**src/rtl/mem_stage_pkg.sv**
```systemverilog
// Shared types and constants for the MEM-stage data-memory front end.
package mem_stage_pkg;

   typedef enum logic [1:0] {
      IDLE   = 2'd0,
      ACCESS = 2'd1,
      DONE   = 2'd2
   } memState_t;

   localparam int          DEFAULT_TIMEOUT_CYCLES = 15;
   localparam logic [31:0] TIMEOUT_READ_VALUE     = 32'h0;
   localparam logic [1:0]  ALIGN_MASK             = 2'b11;

   function automatic logic isAligned(input logic [1:0] addrLsb);
      return (addrLsb & ALIGN_MASK) == 2'b00;
   endfunction

endpackage

```
**src/rtl/access_timeout_counter.sv**
```systemverilog
// Counts ACCESS cycles spent waiting for busAck; terminal is high in the last cycle
// allowed before abort. Sized so the count stops one short of wrapping.
module access_timeout_counter #(
   parameter int TIMEOUT_CYCLES = 15
) (
   input  logic clk,
   input  logic reset,
   input  logic clear,
   input  logic enable,
   output logic terminal
);

   localparam int CW = $clog2(TIMEOUT_CYCLES + 1);

   logic [CW-1:0] count;

   always_ff @(posedge clk) begin
      if (reset || clear) begin
         count <= '0;
      end else if (enable) begin
         count <= count + CW'(1);
      end
   end

   assign terminal = (count == CW'(TIMEOUT_CYCLES - 1));

endmodule

```
**src/rtl/mem_stage_controller.sv**
```systemverilog
// Turns single-cycle MemRead/MemWrite into a req/ack bus access, stalling the pipeline
// from request detect until completion; a DONE cycle lets MEM/WB capture readData.
module mem_stage_controller
   import mem_stage_pkg::*;
#(
   parameter int ADDR_WIDTH     = 32,
   parameter int DATA_WIDTH     = 32,
   parameter int TIMEOUT_CYCLES = DEFAULT_TIMEOUT_CYCLES
) (
   input  logic                  clk,
   input  logic                  reset,
   input  logic                  memRead,
   input  logic                  memWrite,
   input  logic [ADDR_WIDTH-1:0] address,
   input  logic [DATA_WIDTH-1:0] writeData,
   output logic [DATA_WIDTH-1:0] readData,
   output logic                  stallMem,
   output logic                  busReq,
   output logic                  busWe,
   output logic [ADDR_WIDTH-1:0] busAddr,
   output logic [DATA_WIDTH-1:0] busWData,
   input  logic                  busAck,
   input  logic [DATA_WIDTH-1:0] busRData,
   output logic                  misalignedFault,
   output logic                  timeoutFault
);

   memState_t state, nextState;

   logic access, aligned;
   logic launch, complete, abortNow, setMisaligned;
   logic counterClear, counterEn, counterTerminal;

   assign access  = memRead | memWrite;
   assign aligned = isAligned(address[1:0]);

   access_timeout_counter #(
      .TIMEOUT_CYCLES(TIMEOUT_CYCLES)
   ) uTimeout (
      .clk     (clk),
      .reset   (reset),
      .clear   (counterClear),
      .enable  (counterEn),
      .terminal(counterTerminal)
   );

   always_ff @(posedge clk) begin
      if (reset) begin
         state <= IDLE;
      end else begin
         state <= nextState;
      end
   end

   always_comb begin
      nextState     = state;
      launch        = 1'b0;
      complete      = 1'b0;
      abortNow      = 1'b0;
      setMisaligned = 1'b0;
      counterClear  = 1'b0;
      counterEn     = 1'b0;
      stallMem      = 1'b0;
      case (state)
         IDLE: begin
            if (access && aligned) begin
               launch       = 1'b1;
               counterClear = 1'b1;
               stallMem     = 1'b1;
               nextState    = ACCESS;
            end else if (access) begin
               setMisaligned = 1'b1;
            end
         end
         ACCESS: begin
            stallMem = 1'b1;
            // An ack in the terminal cycle still completes normally.
            if (busAck) begin
               complete  = 1'b1;
               nextState = DONE;
            end else if (counterTerminal) begin
               abortNow  = 1'b1;
               nextState = DONE;
            end else begin
               counterEn = 1'b1;
            end
         end
         DONE:    nextState = IDLE;
         default: nextState = IDLE;
      endcase
   end

   assign busReq = (state == ACCESS);

   always_ff @(posedge clk) begin
      if (reset) begin
         readData        <= '0;
         busWe           <= 1'b0;
         busAddr         <= '0;
         busWData        <= '0;
         misalignedFault <= 1'b0;
         timeoutFault    <= 1'b0;
      end else begin
         if (launch) begin
            busAddr  <= {address[ADDR_WIDTH-1:2], 2'b00};
            busWData <= writeData;
            busWe    <= memWrite;
         end
         if (setMisaligned) begin
            misalignedFault <= 1'b1;
         end
         if (complete && !busWe) begin
            readData <= busRData;
         end
         if (abortNow) begin
            timeoutFault <= 1'b1;
            if (!busWe) begin
               readData <= DATA_WIDTH'(TIMEOUT_READ_VALUE);
            end
         end
      end
   end

endmodule

```
**config.mk**
```make
export PLATFORM = asap7
export DESIGN_NAME = mem_stage_controller
export DESIGN_NICKNAME = d
export VERILOG_FILES = /design/src/rtl/mem_stage_pkg.sv /design/src/rtl/access_timeout_counter.sv /design/src/rtl/mem_stage_controller.sv
export SDC_FILE = /design/constraint.sdc
export NUM_CORES = 1
export LEC_CHECK = 0
export ABC_CLOCK_PERIOD_IN_PS = 340
export BUFFER_PORTS_ARGS = -buffer_cell BUFx4_ASAP7_75t_R
export CAP_MARGIN = 20
export CORE_MARGIN = 1
export CORE_UTILIZATION = 47
export CORNER = WC
export CTS_CLUSTER_DIAMETER = 8
export DETAILED_ROUTE_END_ITERATION = 8
export PLACE_DENSITY_LB_ADDON = 0.3
export SLEW_MARGIN = 30
export SYNTH_ARGS = -nofsm -noshare
export SYNTH_HDL_FRONTEND = slang
export SYNTH_SLANG_ARGS = --single-unit
export TNS_END_PERCENT = 100
```
**constraint.sdc**
```tcl
# times in ps, capacitances in fF
create_clock -name clk -period 340 [get_ports clk]
set_clock_uncertainty 15 [all_clocks]
set_input_delay 17 -clock clk [delete_from_list [all_inputs] [get_ports clk]]
set_output_delay 17 -clock clk [all_outputs]
set_load 2 [all_outputs]
```
==> flow_summary_export.csv <==
group,metric,value,unit
run_status,status,"finished, violations left",
run_status,violations,"setup timing",
setup_path,cp.buffers_inverters,4,
job,cap_viol_max_count,0,
place,placed_area,92.03,µm²
timing,fin_crit_sh,1.230,
pwr,ir_drop,2.196,mV
hold_path,hp-class,"in2reg",
detailed_routing,num_vias,6800,
clocking,clk_pin_slew,41,ps
setup_path,end_kind,"flip-flop",
die,row_count,46,
logic_synthesis,ys_ff_latch,103,
timing,worstMarginPinSlew,118.9,ps
clocking,cts.sink_count,103,
setup_path,worstPathMaxFanout,8,
logic_synthesis,synthSimpleGateAreaFrac,0.09856,
clocking,clk_path_buf_depth,2,
clocking,clock-root-buffer,"BUFx4",
layout,fin_util,0.7138,
logic_synthesis,netlist_area,73.96,µm²
detailed_routing,dr.pass1.iters,4,
detailed_routing,drc_errors,0,
place,gp_congestion,0.5503,
logic_synthesis,synth_compound_area_frac,0.3057,
detailed_routing,wirelength,1.968,mm
die,die_area,211.5,µm²
detailed_routing,drt_iter0_markers,133,
logic_synthesis,synthCells,608,
setup_path,cp_top_family,"buffers and inverters",
layout,drive_above_1_share,0.6292,
global_routing,grt_start_max_net_pins,46,
global_routing,grt_util_all_layers,0.1083,
detailed_routing,antenna_left,0,
pwr,p_per_area,5685,mW/mm²
setup_path,worstSetupPathType,"reg2reg",
timing,setup_viol,103,
setup_path,cp.arrival,479,ps
layout,fin_area,110.6,µm²
logic_synthesis,yosysWarnings,1,
timing,rsz0062_at_grt,"yes",
die,pin_count,202,
timing,slew_violations,0,
die,start_util,0.4774,
global_routing,overflow,0,
global_routing,grt_pass1_vias,6546,
logic_synthesis,synth_fa_ha_area_frac,0,
die,die_x,14.54,µm
setup_path,worstPathRequired,400,ps
timing,hold_viol_final,0,
clocking,cts_tree,"built",
timing,fmax,2391,MHz
global_routing,grt_pass1_wl,3.009,mm
logic_synthesis,ys_types,23,
timing,setup_slack,-78.20,ps
pwr,power.leakage,1684,nW
layout,n_antenna_cell,0,
setup_path,start_kind,"flip-flop",
layout,area_delta_synth_final,49.52,%
die,fp.dieH,14.54,µm
detailed_routing,routedWlPerCell,1.871,µm
timing,period_needed,418.2,ps
layout,nNetsFinal,1056,
logic_synthesis,synth_comb_area_leader,"compound AO/OA/AOI/OAI gates",
timing,relSlewSlack,0.6283,
logic_synthesis,syn-mean-instance-area,0.1217,µm²
place,dp.final_hpwl,1.277,mm
clocking,numCtsBuffers,9,
logic_synthesis,seq_area_frac_synth,0.4061,
detailed_routing,routed_via_density,6.464,
clocking,cts_max_level,3,
logic_synthesis,yosys.area_share.xor_xnor,0.002168,
die,core_area,154.9,µm²
place,numPortBuffers,199,
pwr,power,0.6287,mW
setup_path,path_cells,"BUFx3, OA211x2, BUFx2, NAND2x2, BUFx3, BUFx6f, OA211x2",
setup_path,slowest_delay,87,ps
setup_path,cpMaxStageDelayCell,"DFFHQNx1",
clocking,worstSkewPairLatency,95,ps
## area by class of cell
cell class	count	area, µm²
Clock buffer	14	1.502
Clock inverter	2	0.1458
Fill cell	682	44.34
Inverter	102	4.505
Multi-Input combinational cell	284	30.34
Sequential cell	103	30.03
Tap cell	92	2.683
Tie cell	2	0.08748
Timing Repair Buffer	453	41.29
## per-stage QoR
stage	setup TNS, ps	hold WS (ps)	instances	worst slack (ps)
final	-5966	3.468	1052	-78.20
after floorplan	-2485	20.52	609	-37.30
after global placement	-2510	52.12	822	-29.72
after detailed placement	-3002	53.28	822	-38.31
after CTS	-5738	-39.85	1018	-76.72
after global routing	-6728	-0.4085	1052	-89.17
## cells by family (layout without fill, tap and decap cells)
group                     after synthesis  in the layout
AOI/OAI and AO/OA                     200            200
xor gates and xnor gates                1              1
buffers and inverters                 220            571
DFF                                   103            103
other                                   1              2
and+or+nand+nor                        83             83
## final timing paths
check | cells past startpoint | slack [ps] | start | endpoint
worst max-delay path | 7 | -78 | state[0]$_SDFFE_PP0P_ | busWData[24]$_SDFFE_PP0P_
worst min-delay path | 4 | 3 | busAck | uTimeout.count[3]$_SDFFE_PP0P_
worst max register to register | 7 | -78 | state[0]$_SDFFE_PP0P_ | busWData[24]$_SDFFE_PP0P_
worst min register to register | 2 | 86 | timeoutFault$_SDFFE_PP0P_ | timeoutFault$_SDFFE_PP0P_
## state kept, by name, summed over array words and instances (netlist names)
name and count:
busWe 1, busAddr 30, busWData 32, state 2, misalignedFault 1, readData 32, timeoutFault 1, uTimeout.count 4
## where the power goes
| group | switching (mW) | internal, mW | total, mW |
|---|---|---|---|
| sequential | 0.00584 | 0.301 | 0.307 |
| combinational | 0.0644 | 0.104 | 0.170 |
| clock | 0.0899 | 0.0618 | 0.152 |
| total | 0.160 | 0.467 | 0.629 |
## worst reg2reg max path, delay by kind of cell (launching register included)
kind | cells | stage delay, ps
AOI/OAI and AO/OA | 2 | 108
and+or+nand+nor | 1 | 36
buffers and inverters | 4 | 154
DFF | 1 | 87
## what timing repair did
item | CTS | global route
pin swaps | 13 | 3
setup buffers | 5 | 3
hold buffers | 170 | 30
gates resized for setup | 35 | 6
cloned | 5 | 1
setup endpoints to repair | 103 | 105
endpoints found under the hold margin | 99 | 18
## synth_stat cells, drive strengths merged
library cell,number,area [µm²]
BUF,118,9.346
DFFHQN,103,30.03
INV,102,4.476
OA211,97,11.31
NOR2,67,5.861
AO21,65,5.686
AO221,32,4.957
AND3,4,0.3499
AND2,3,0.2624
OA21,3,0.3062
OR3,3,0.2624
NAND2,2,0.1750
OAI21,2,0.2333
OR2,2,0.1750
OR4,2,0.2041
AOI21,1,0.1166
TIELO,1,0.04374
XOR2,1,0.1604
## metal layers
layer	global-route usage	wire length (µm)
M4	0.04225	214
M7	0	0
M2	0.2216	668
M5	0.04327	101
M6	0	0
M3	0.2207	984
## cell usage in the layout, fill, tap and decap left out, types with 2 or more instances in the layout
| cell | n |
|---|---|
| BUFx2 | 221 |
| BUFx4 | 206 |
| DFFHQNx1 | 103 |
| INVx1 | 99 |
| OA211x2 | 97 |
| NOR2x1 | 66 |
| AO21x1 | 65 |
| BUFx6f | 24 |
| AO221x2 | 20 |
| AO221x1 | 12 |
| BUFx3 | 8 |
| AND3x1 | 4 |
| INVx2 | 3 |
| OA21x2 | 3 |
| BUFx12f | 3 |
| AND2x2 | 2 |
| NAND2x2 | 2 |
| OR2x2 | 2 |
| OAI21x1 | 2 |
| OR3x2 | 2 |
| TIELOx1 | 2 |
| BUFx4f | 2 |
| INVx3 | 2 |
| BUFx5 | 2 |
(Power assumes the default switching activity.)
